--- src/rtl/serial_adder_ctrl.sv ---
// rtl/serial_adder_ctrl.sv - bit-serial {c_out,sum} = a + b + c_in through a single full_adder
// Define SERIAL_ADDER_OVF_EN to add the signed-overflow output ovf.

module full_adder (
  input  logic a,
  input  logic b,
  input  logic c_in,
  output logic s,
  output logic c_out
);
  assign s     = a ^ b ^ c_in;
  assign c_out = (a & b) | (c_in & (a ^ b));
endmodule

module serial_adder_ctrl #(
  parameter int WIDTH = 8
) (
  input  logic             clk,
  input  logic             rst,
  input  logic             start,
  input  logic [WIDTH-1:0] a,
  input  logic [WIDTH-1:0] b,
  input  logic             c_in,
  output logic             busy,
  output logic             done,
  output logic [WIDTH-1:0] sum,
  output logic             c_out
`ifdef SERIAL_ADDER_OVF_EN
  ,
  output logic             ovf
`endif
);
  localparam int IW = (WIDTH > 1) ? $clog2(WIDTH) : 1;
  localparam int CW = $clog2(WIDTH) + 1;
  localparam logic [CW-1:0] LAST = CW'(WIDTH - 1);

  typedef enum logic [1:0] {S_IDLE, S_RUN, S_DONE} state_t;

  state_t         state;
  logic [WIDTH-1:0] a_q;
  logic [WIDTH-1:0] b_q;
  logic           carry_q;
  logic [CW-1:0]  cnt;
  logic [IW-1:0]  idx;
  logic           fa_s;
  logic           fa_c;

  // cnt never exceeds WIDTH-1 while in RUN, so its low bits are a valid bit index
  assign idx = cnt[IW-1:0];

  full_adder u_fa (
    .a     (a_q[idx]),
    .b     (b_q[idx]),
    .c_in  (carry_q),
    .s     (fa_s),
    .c_out (fa_c)
  );

  always_ff @(posedge clk) begin
    if (rst) begin
      state   <= S_IDLE;
      busy    <= 1'b0;
      done    <= 1'b0;
      sum     <= '0;
      c_out   <= 1'b0;
      cnt     <= '0;
      carry_q <= 1'b0;
      a_q     <= '0;
      b_q     <= '0;
`ifdef SERIAL_ADDER_OVF_EN
      ovf     <= 1'b0;
`endif
    end else begin
      done <= 1'b0;
      case (state)
        S_IDLE: begin
          if (start) begin
            a_q     <= a;
            b_q     <= b;
            carry_q <= c_in;
            cnt     <= '0;
            sum     <= '0;
            busy    <= 1'b1;
            state   <= S_RUN;
          end
        end
        S_RUN: begin
          sum[idx] <= fa_s;
          carry_q  <= fa_c;
          cnt      <= cnt + CW'(1);
          if (cnt == LAST) begin
            c_out <= fa_c;
`ifdef SERIAL_ADDER_OVF_EN
            // carry_q here is the carry into the MSB, fa_c the carry out of it
            ovf   <= carry_q ^ fa_c;
`endif
            busy  <= 1'b0;
            done  <= 1'b1;
            state <= S_DONE;
          end
        end
        S_DONE: state <= S_IDLE;
        default: state <= S_IDLE;
      endcase
    end
  end
endmodule

--- config.mk ---
export PLATFORM = asap7
export DESIGN_NAME = serial_adder_ctrl
export DESIGN_NICKNAME = d
export VERILOG_FILES = /design/src/rtl/serial_adder_ctrl.sv
export SDC_FILE = /design/constraint.sdc
export NUM_CORES = 1
export LEC_CHECK = 0
export ABC_AREA = 0
export BUFFER_PORTS_ARGS = -buffer_cell BUFx2_ASAP7_75t_R
export CORE_MARGIN = 1
export CORE_UTILIZATION = 40
export CORNER = BC
export CTS_CLUSTER_DIAMETER = 10
export CTS_CLUSTER_SIZE = 25
export DETAILED_ROUTE_END_ITERATION = 8
export PLACE_DENSITY = 0.65
export RECOVER_POWER = 50
export SYNTH_ARGS = -nofsm -noshare
export SYNTH_HDL_FRONTEND = slang
export SYNTH_HIERARCHICAL = 1
export SYNTH_MINIMUM_KEEP_SIZE = 0
export SYNTH_SLANG_ARGS = --single-unit
--- constraint.sdc ---
# times in ps, capacitances in fF
create_clock -name clk -period 420 [get_ports clk]
set_input_delay 42 -clock clk [delete_from_list [all_inputs] [get_ports clk]]
set_output_delay 42 -clock clk [all_outputs]
set_load 10 [all_outputs]
==> impl_metrics.env, run 1 <==
export IMPL_outcome="complete, no violations"
export IMPL_synthFlopType="DFFHQNx1"
export IMPL_synth_area_leaders="DFFHQNx1 (41%), OA211x2 (12%), NAND2x1 (7.3%)"
export IMPL_grt_pass1_vias=1531
export IMPL_path_clk_slew_ps=23
export IMPL_gr_total_overflow=0
export IMPL_die_area_sq_um=95.2
export IMPL_final_nets=232
export IMPL_synth_cells=187
export IMPL_drt_iter0_markers=45
export IMPL_die_h_um=9.76
export IMPL_tightestPinTransition_ps=145
export IMPL_cts_path_max_buffers=2
export IMPL_slew_limit_headroom_pct=54.7
export IMPL_clock_skew_ps=2.74
export IMPL_vias=1590
export IMPL_hold_violations=0
export IMPL_drv_slew=0
export IMPL_cp_start_kind="register"
export IMPL_critPathCaptureType="register"
export IMPL_path_max_fanout=20
export IMPL_ios=31
export IMPL_worstPathCellList="NAND2x1 -> OA211x2 -> OR4x1 -> FAx1 -> INVx3 -> AND3x1 -> OA21x2"
export IMPL_ys_seq_area_share_pct=41.2
export IMPL_clock_latency_ps=37
export IMPL_dr_wl_m4_um=22
export IMPL_cp_arrival_ps=303
export IMPL_cts_resized=0
export IMPL_m2_usage_pct=12.5
export IMPL_root_buffer="BUFx2"
export IMPL_die_x_um=9.76
export IMPL_cts_htree_levels=2
export IMPL_area_delta_synth_final_pct=14.2
export IMPL_synth_avg_cell_area_sq_um=0.129
export IMPL_critPathMaxStageDelay_ps=89
export IMPL_powerDensity_mw_per_mm2=9190
export IMPL_drive_gt1_share_pct=42.0
export IMPL_grt_pass1_wl_um=679
export IMPL_hold_class="input pin to register"
export IMPL_cts_sinks=34
export IMPL_tns_ps=0
export IMPL_core_sq_um=58.4
export IMPL_ys_types=24
export IMPL_hpwl_um=285
export IMPL_cts_setup_buffers=0
export IMPL_drt_antenna_violating_nets=0
export IMPL_max_freq_mhz=3670
export IMPL_row_count=28
export IMPL_max_cap_violations=0
export IMPL_fin_crit_sh_pct=64.9
export IMPL_grt_usage_pct=5.42
export IMPL_rsz0062_at_grt="false"
export IMPL_yosysTopAreaCellShare_pct=41.2
export IMPL_wl_m2_um=178
export IMPL_m4_usage_pct=2.36
export IMPL_cts_tree="done"
export IMPL_routed_wl_m3_um=173
export IMPL_drt_vias_per_instance=5.93
export IMPL_synth_nets=208
export IMPL_synth_most_common_cell="DFFHQNx1"
export IMPL_antenna_cells=0
export IMPL_setup_viol=0
export IMPL_busiest_layer="M2"
export IMPL_grt_max_degree=30
export IMPL_io_buffers=30
export IMPL_post_route_min_period_ps=273
export IMPL_wirelength_um=392
export IMPL_synth_common_cells="DFFHQNx1 (34), OA211x2 (24), INVx1 (23)"
export IMPL_ys_ff_latch=34
export IMPL_netlist_area_sq_um=24.1
export IMPL_grt_util_m3_pct=9.71
export IMPL_yosys_area_top_type="DFFHQNx1"
export IMPL_first_pass_iters=2
export IMPL_p_leak_nw=16.5
export IMPL_ys_warn_count=33
export IMPL_place_inst=260
export IMPL_cp_slowest_cell="DFFHQNx1"
export IMPL_ctsHoldBuffers=0
export IMPL_drc_errors=0
export IMPL_cp_required_ps=450
export IMPL_numCtsBuffers=5
export IMPL_path_class="register to register"
export IMPL_wl_per_cell_um=1.46
export IMPL_ir_drop_v=0.00185
export IMPL_start_util_pct=41.3
export IMPL_async_flop_share_pct=0
export IMPL_gp_congestion=0.490
export IMPL_fin_cells=268
where the power goes:
part	internal (mW)	switching [mW]	leakage, nW
Combinational	0.0203	0.0236	10.5
Sequential	0.129	0.00583	5.53
Clock	0.0331	0.0413	0.478
Total	0.182	0.0708	16.5
final timing paths:
kind         endpoint    from  slack, ps  cells past startpoint
min              busy     rst         17                      2
max            sum[1]  cnt[0]        147                      7
max reg2reg    sum[1]  cnt[0]        147                      7
min reg2reg      busy    busy         47                      2
final cells by class:
| type | instances | area [sq um] |
|---|---|---|
| clock buffer | 8 | 0.714 |
| fill | 328 | 30.9 |
| inverter | 27 | 1.27 |
| multi-input combinational | 113 | 11.8 |
| sequential | 34 | 9.91 |
| tap | 56 | 1.63 |
| timing repair buffer | 30 | 2.19 |
critical path: cells and delay by family, from the launching register on:
| family | cells | cell delay, ps |
|---|---|---|
| adders and majority gates | 1 | 48 |
| AOI/OAI and AO/OA | 2 | 45 |
| buffers and inverters | 1 | 19 |
| and+or+nand+nor | 3 | 62 |
| DFF | 1 | 89 |
layout by cell type, fill, tap and decap left out, drive strengths merged, types with 2 or more instances in the layout:
master / synthesis / layout
AOI211: 7 / 7
OA21: 12 / 12
NOR2: 7 / 7
OR2: 8 / 8
OA211: 24 / 24
OR3: 6 / 6
AND2: 3 / 3
OR4: 2 / 2
BUF: 13 / 38
DFFHQN: 34 / 34
INV: 27 / 27
NAND2: 20 / 20
AND3: 14 / 14
AOI21: 5 / 5
flip-flops by register name (all words and copies together), names as in the netlist:
name / flops
a_q: 8
b_q: 8
sum: 8
cnt: 4
state: 2
busy: 1
c_out: 1
carry_q: 1
done: 1
through the flow:
stage	util, %	total power, mW	instance area (sq um)	worst slack, ps	hold slack [ps]
2_1_floorplan	-	0.179	24.1	156	43.5
3_3_place_gp	46.0	0.183	26.8	147	45.4
4_1_cts	47.2	0.254	27.5	148	17.1
3_5_place_dp	46.0	0.183	26.8	145	45.7
6_report	47.1	0.253	27.5	147	16.9
5_1_grt	47.1	0.259	27.5	138	16.7
kinds of logic (layout without fill, tap and decap cells):
group,count (synthesis),in the layout,share of synthesized area [%]
simple gates,60,60,22.0
compound gates,51,51,25.5
fa+ha+maj,1,1,0.847
flops,34,34,41.2
buf+inv,40,65,9.81
xor+xnor,1,1,0.666
routing by layer:
layer  up-vias  part of all wire [%]
M1         674                     -
M2         838                    45
M5           0                   4.3
M7           -                     0
M4          17                   5.6
M6           0                     0
M3          61                    44
No activity file was read; power rests on OpenSTA's default activity.
==> inputs of run 2 (changes only) <==
--- a/config.mk
+++ b/config.mk
@@ -13,7 +13,7 @@
 export CTS_CLUSTER_DIAMETER = 10
 export CTS_CLUSTER_SIZE = 25
 export DETAILED_ROUTE_END_ITERATION = 8
-export PLACE_DENSITY = 0.65
+export PLACE_DENSITY = 0.68
 export RECOVER_POWER = 50
 export SYNTH_ARGS = -nofsm -noshare
 export SYNTH_HDL_FRONTEND = slang
==> constraint.sdc (replaced) <==
# times in ps, capacitances in fF
create_clock -name clk -period 243 [get_ports clk]
set_input_delay 24.3 -clock clk [delete_from_list [all_inputs] [get_ports clk]]
set_output_delay 24.3 -clock clk [all_outputs]
set_load 10 [all_outputs]
==> run 2 against run 1 <==
The flow now finishes with violations (negative setup slack). Via count rose by 4.2%. Die area did not move. Highest routed layer unchanged. Sequential share of layout area fell by 1.8 points.
==> impl_metrics.env, run 2 (synthesis gave the netlist of run 1 again) <==
export IMPL_die_area_sq_um=95.2
export IMPL_drc_errors=0
export IMPL_rsz0062_at_grt="true"
export IMPL_final_nets=245
export IMPL_powerDensity_mw_per_mm2=15700
export IMPL_row_count=28
export IMPL_grt_max_degree=30
export IMPL_fillers=341
export IMPL_dr_wl_m4_um=24
export IMPL_post_route_min_period_ps=244
export IMPL_ir_drop_v=0.00279
export IMPL_vias=1657
export IMPL_critPathMaxStageDelay_ps=58
export IMPL_gp_congestion=0.478
export IMPL_multi_input_area_sq_um=12.0
export IMPL_top_layer="M5"
export IMPL_p_leak_nw=18.5
export IMPL_grt_pass1_vias=1567
export IMPL_drv_slew=0
export IMPL_tns_ps=-0.922
export IMPL_start_util_pct=41.3
export IMPL_worstPathCellList="AND2x4 -> OA211x2 -> OR4x1 -> FAx1 -> INVx3 -> AND3x1 -> OA21x2"
export IMPL_outcome="finished, violations left"
export IMPL_mostFrequentLayoutCells="BUFx2 (37), DFFHQNx1 (33), OA211x2 (24)"
export IMPL_wl_per_cell_um=1.45
export IMPL_grt_usage_pct=5.46
export IMPL_path_class="register to register"
export IMPL_wirelength_um=407
export IMPL_slew_limit_headroom_pct=59.4
export IMPL_cp_start_kind="register"
export IMPL_routed_wl_m3_um=188
export IMPL_io_buffers=30
export IMPL_numCtsBuffers=5
export IMPL_grt_pass1_wl_um=680
export IMPL_tightestPinTransition_ps=130
export IMPL_drt_iter0_markers=33
export IMPL_drive_gt1_share_pct=47.6
export IMPL_gr_total_overflow=0
export IMPL_fin_cells=281
export IMPL_clock_latency_ps=38
export IMPL_largest_registers="a_q x8, b_q x8, sum x8"
export IMPL_hold_violations=0
export IMPL_antenna_cells=0
export IMPL_placed_cell_area_sq_um=27.7
export IMPL_clock_skew_ps=2.83
export IMPL_drt_antenna_violating_nets=0
export IMPL_setup_viol=1
export IMPL_die_x_um=9.76
export IMPL_path_max_fanout=8
export IMPL_cts_path_max_buffers=2
export IMPL_first_pass_iters=2
export IMPL_path_clk_slew_ps=23
export IMPL_finalPower_uw=456
export IMPL_final_common_cell="BUFx2"
export IMPL_ios=31
export IMPL_critPathCaptureType="register"
export IMPL_area_delta_synth_final_pct=20.5
export IMPL_max_freq_mhz=4100
export IMPL_hpwl_um=295
export IMPL_die_h_um=9.76
export IMPL_core_sq_um=58.4
export IMPL_cts_tree="done"
export IMPL_fin_crit_sh_pct=100
export IMPL_place_inst=268
export IMPL_drt_vias_per_instance=5.90
export IMPL_cp_arrival_ps=274
export IMPL_final_cell_area_sq_um=29.0
export IMPL_cts_sinks=34
export IMPL_fin_util_pct=49.7
export IMPL_root_buffer="BUFx2"
export IMPL_cp_slowest_cell="DFFHQNx2"
export IMPL_final_seq_area_sq_um=9.93
export IMPL_cp_required_ps=273
export IMPL_cts_htree_levels=2
export IMPL_wl_m2_um=176
export IMPL_setup_ws_ps=-0.922
export IMPL_violations="negative setup slack"
export IMPL_max_cap_violations=0
export IMPL_hold_class="input pin to register"
## run 2: cell count changes in the layout (fill, tap and decap cells not counted), sizes merged
cell	before	now
BUF	38	51
## run 2: power by group
| part | total [mW] | internal, mW | switching (mW) | leakage, nW |
|---|---|---|---|---|
| registers | 0.230 | 0.223 | 0.00751 | 5.57 |
| logic | 0.0849 | 0.0398 | 0.0452 | 12.3 |
| clock network | 0.141 | 0.0704 | 0.0706 | 0.576 |
| total | 0.456 | 0.333 | 0.123 | 18.5 |
## run 2: metal layers
layer  vias to the layer above  global-route usage, %
M1                         700                      -
M2                         878                   12.2
M3                          62                   9.94
M4                          17                   1.98
M5                           0                   2.64
M6                           0                      0
M7                           -                      0
## run 2: final timing paths
kind | end | slack (ps) | startpoint | cells after the start
worst max-delay path | sum[0] | -0.9 | cnt[1] | 7
worst min-delay path | a_q[4] | 4 | a[4] | 2
worst min register to register | sum[7] | 45 | sum[7] | 2
worst max register to register | sum[0] | -0.9 | cnt[1] | 7
## run 2: cell type report
type	instances	area share, %
Multi-Input combinational cell	113	41.5
Sequential cell	34	34.2
Timing Repair Buffer	43	11.6
Tap cell	56	5.63
Inverter	27	4.37
Clock buffer	8	2.71
## run 2: worst max-delay path, delay by kind of cell, from the launching register on
family | cells | cell delay, ps
compound gates | 2 | 41
fa+ha+maj | 1 | 46
simple gates | 3 | 72
buf+inv | 1 | 18
flops | 1 | 58
## run 2: stage by stage
step / hold slack [ps] / setup WS, ps
finish: 4.26 / -0.922
global route: 1.75 / -5.97
CTS: 3.63 / -0.795
detailed placement: 42.6 / -10.0
global placement: 41.9 / -9.11
floorplan: 35.4 / -8.91
## run 2: repair_timing
| item | in CTS | in global routing |
|---|---|---|
| setup buffers | 2 | 0 |
| endpoints found under the setup margin | 8 | 8 |
| hold endpoints to repair | 2 | 0 |
| pin swaps | 14 | 4 |
| gates resized for setup | 3 | 2 |
| hold buffers | 1 | 0 |
| cloned | 0 | 2 |
==> inputs of run 3 (changes only) <==
--- a/config.mk
+++ b/config.mk
@@ -5,7 +5,7 @@
 export SDC_FILE = /design/constraint.sdc
 export NUM_CORES = 1
 export LEC_CHECK = 0
-export ABC_AREA = 0
+export ABC_AREA = 1
 export BUFFER_PORTS_ARGS = -buffer_cell BUFx2_ASAP7_75t_R
 export CORE_MARGIN = 1
 export CORE_UTILIZATION = 40
@@ -13,7 +13,7 @@
 export CTS_CLUSTER_DIAMETER = 10
 export CTS_CLUSTER_SIZE = 25
 export DETAILED_ROUTE_END_ITERATION = 8
-export PLACE_DENSITY = 0.68
+export PLACE_DENSITY = 0.67
 export RECOVER_POWER = 50
 export SYNTH_ARGS = -nofsm -noshare
 export SYNTH_HDL_FRONTEND = slang
==> run 3 against run 2 <==
Total power up 4.1%. Routed wire length up 4.4%. Via count up 7.1%. Worst hold slack better by 6.1 ps. Cell count up 14%. Sequential power about the same. Core utilization down 0.50 points. Register-to-register slack better by 17 ps. Non-clock buffer count up 10. Synthesized cell count up 14%. Die area up 13%. Fmax up 7.7%. Critical path type unchanged. The flow now finishes without violations.
==> impl_metrics.env, run 3 <==
export IMPL_area_delta_synth_final_pct=18.1
export IMPL_path_max_fanout=24
export IMPL_post_route_min_period_ps=226
export IMPL_fin_util_pct=49.2
export IMPL_synth_most_common_cell="DFFHQNx1"
export IMPL_cp_arrival_ps=255
export IMPL_critPathCaptureType="register"
export IMPL_antenna_cells=0
export IMPL_drt_iter0_markers=46
export IMPL_drive_gt1_share_pct=34.5
export IMPL_path_class="register to register"
export IMPL_wirelength_um=425
export IMPL_min_to="a_q[6]"
export IMPL_slew_limit_headroom_pct=62.1
export IMPL_drv_slew=0
export IMPL_synth_area_leaders="DFFHQNx1 (35%), AOI21x1 (8.7%), NOR2x1 (7.2%)"
export IMPL_final_common_cell="BUFx2"
export IMPL_largest_registers="a_q x8, b_q x8, sum x8"
export IMPL_place_inst=296
export IMPL_hold_class="input pin to register"
export IMPL_row_count=30
export IMPL_timing_rr_end="sum[6]"
export IMPL_critPathMaxStageDelay_ps=47
export IMPL_clock_skew_ps=3.54
export IMPL_r2r_slack_ps=17
export IMPL_outcome="complete, no violations"
export IMPL_core_sq_um=67.4
export IMPL_numCtsBuffers=5
export IMPL_path_clk_slew_ps=24
export IMPL_synthFlopType="DFFHQNx1"
export IMPL_cp_common_cell="OAI21x1"
export IMPL_cts_path_max_buffers=2
export IMPL_cts_tree="done"
export IMPL_whs_path_depth=4
export IMPL_start_util_pct=41.7
export IMPL_rsz0062_at_grt="false"
export IMPL_synth_cells=213
export IMPL_ys_ff_latch=34
export IMPL_crit_buf_inv=2
export IMPL_cp_top_family="buffers and inverters"
export IMPL_io_buffers=30
export IMPL_ir_drop_v=0.00258
export IMPL_fin_cells=321
export IMPL_cts_htree_levels=2
export IMPL_cp_slowest_cell="FAx1"
export IMPL_hold_start="a[6]"
export IMPL_max_cap_violations=0
export IMPL_mostFrequentLayoutCells="BUFx2 (54), DFFHQNx1 (34), INVx1 (28)"
export IMPL_ys_seq_area_share_pct=35.3
export IMPL_hpwl_um=325
export IMPL_wl_per_cell_um=1.32
export IMPL_max_freq_mhz=4420
export IMPL_vias=1774
export IMPL_powerDensity_mw_per_mm2=14300
export IMPL_place_ws_ps=19.5
export IMPL_yosys_area_top_type="DFFHQNx1"
export IMPL_setup_viol=0
export IMPL_hold_violations=0
export IMPL_cp_start_kind="register"
export IMPL_first_pass_iters=3
export IMPL_ys_types=26
export IMPL_synth_nets=234
export IMPL_gp_congestion=0.532
export IMPL_worstPathCellList="BUFx6f -> OR2x2 -> AOI21x1 -> OAI21x1 -> NAND2x1 -> FAx1 -> INVx3 -> OAI21x1 -> NOR2x1"
export IMPL_drt_vias_per_instance=5.53
export IMPL_grt_pass1_wl_um=750
export IMPL_cp_required_ps=272
export IMPL_cts_sinks=34
export IMPL_netlist_area_sq_um=28.1
export IMPL_yosysTopAreaCellShare_pct=35.3
export IMPL_cp_num_cells=9
export IMPL_drt_antenna_violating_nets=0
export IMPL_ios=31
export IMPL_tightestPinTransition_ps=121
export IMPL_grt_pass1_vias=1772
export IMPL_gr_total_overflow=0
export IMPL_clock_latency_ps=38
export IMPL_timing_hold_ws_ps=10.4
export IMPL_async_flop_share_pct=0
export IMPL_rr_startpoint="cnt[0]"
export IMPL_tns_ps=0
export IMPL_grt_max_degree=25
export IMPL_ys_warn_count=33
export IMPL_drc_errors=0
export IMPL_p_leak_nw=19.0
export IMPL_final_nets=281
export IMPL_setup_ws_ps=16.5
export IMPL_synth_common_cells="DFFHQNx1 (34), INVx1 (26), NOR2x1 (23)"
export IMPL_cts_setup_buffers=0
export IMPL_rr_worst_depth=9
export IMPL_synth_avg_cell_area_sq_um=0.132
export IMPL_die_h_um=10.4
export IMPL_root_buffer="BUFx2"
export IMPL_die_x_um=10.4
export IMPL_die_area_sq_um=108
export IMPL_grt_usage_pct=5.26
export IMPL_fin_crit_sh_pct=93.2
export IMPL_cts_resized=0
export IMPL_ctsHoldBuffers=17
run 3: cell count changes after synthesis, sizes merged, moves of 5 or more:
cell,before,now
OAI21,1,17
NAND3,0,6
AND3,14,1
OA211,24,0
AOI21,5,21
OR3,6,0
AOI22,0,8
INV,27,32
NOR2,7,24
run 3: metal layers:
layer  routed length [um]  part of all wire, %  vias to the layer above  GRT usage [%]
M1                      -                    -                      779              -
M2                    191                   45                      916           11.6
M3                    197                   46                       59           10.1
M4                     20                  4.7                       20           1.90
M5                     16                  3.8                        0           2.05
M6                      0                    0                        0              0
M7                      0                    0                        -              0
run 3: kinds of logic after synthesis:
kind of cell	count (synthesis)	synth area share (%)
AOI/OAI and AO/OA	68	30.1
adders and majority gates	1	0.727
buffers and inverters	45	10.7
DFF	34	35.3
and+or+nand+nor	65	23.2
run 3: area by class of cell:
cell class	instances	area (sq um)
tap	60	1.75
fill	371	34.2
sequential	34	9.91
multi-input combinational	134	15.1
inverter	32	1.55
timing repair buffer	53	4.05
clock buffer	8	0.787
run 3: power breakdown:
part           internal [mW]  switching, mW  total (mW)
registers              0.223        0.00808       0.231
clock network         0.0705         0.0713       0.142
logic                 0.0391         0.0633       0.102
total                  0.332          0.143       0.475
run 3: how the worst max path moves through the flow:
stage	start	to	slack [ps]
final	cnt[0]	sum[6]	17
after global routing	cnt[0]	sum[6]	9
after CTS	cnt[0]	sum[2]	19
after detailed placement	cnt[0]	sum[2]	19
after global placement	cnt[0]	sum[2]	21
after floorplan	cnt[0]	sum[7]	13
run 3: per-stage QoR:
stage          power (mW)  instance area (sq um)
6_report            0.475                   33.2
5_1_grt             0.489                   33.2
4_1_cts             0.480                   33.3
3_5_place_dp        0.337                   31.3
3_3_place_gp        0.337                   31.3
2_1_floorplan       0.327                   28.1
run 3: worst register-to-register path, stage by stage (launching register included):
cell	delay, ps
DFFHQNx1	41
BUFx6f	24
OR2x2	26
AOI21x1	9
OAI21x1	10
NAND2x1	15
FAx1	47
INVx3	24
OAI21x1	12
NOR2x1	10
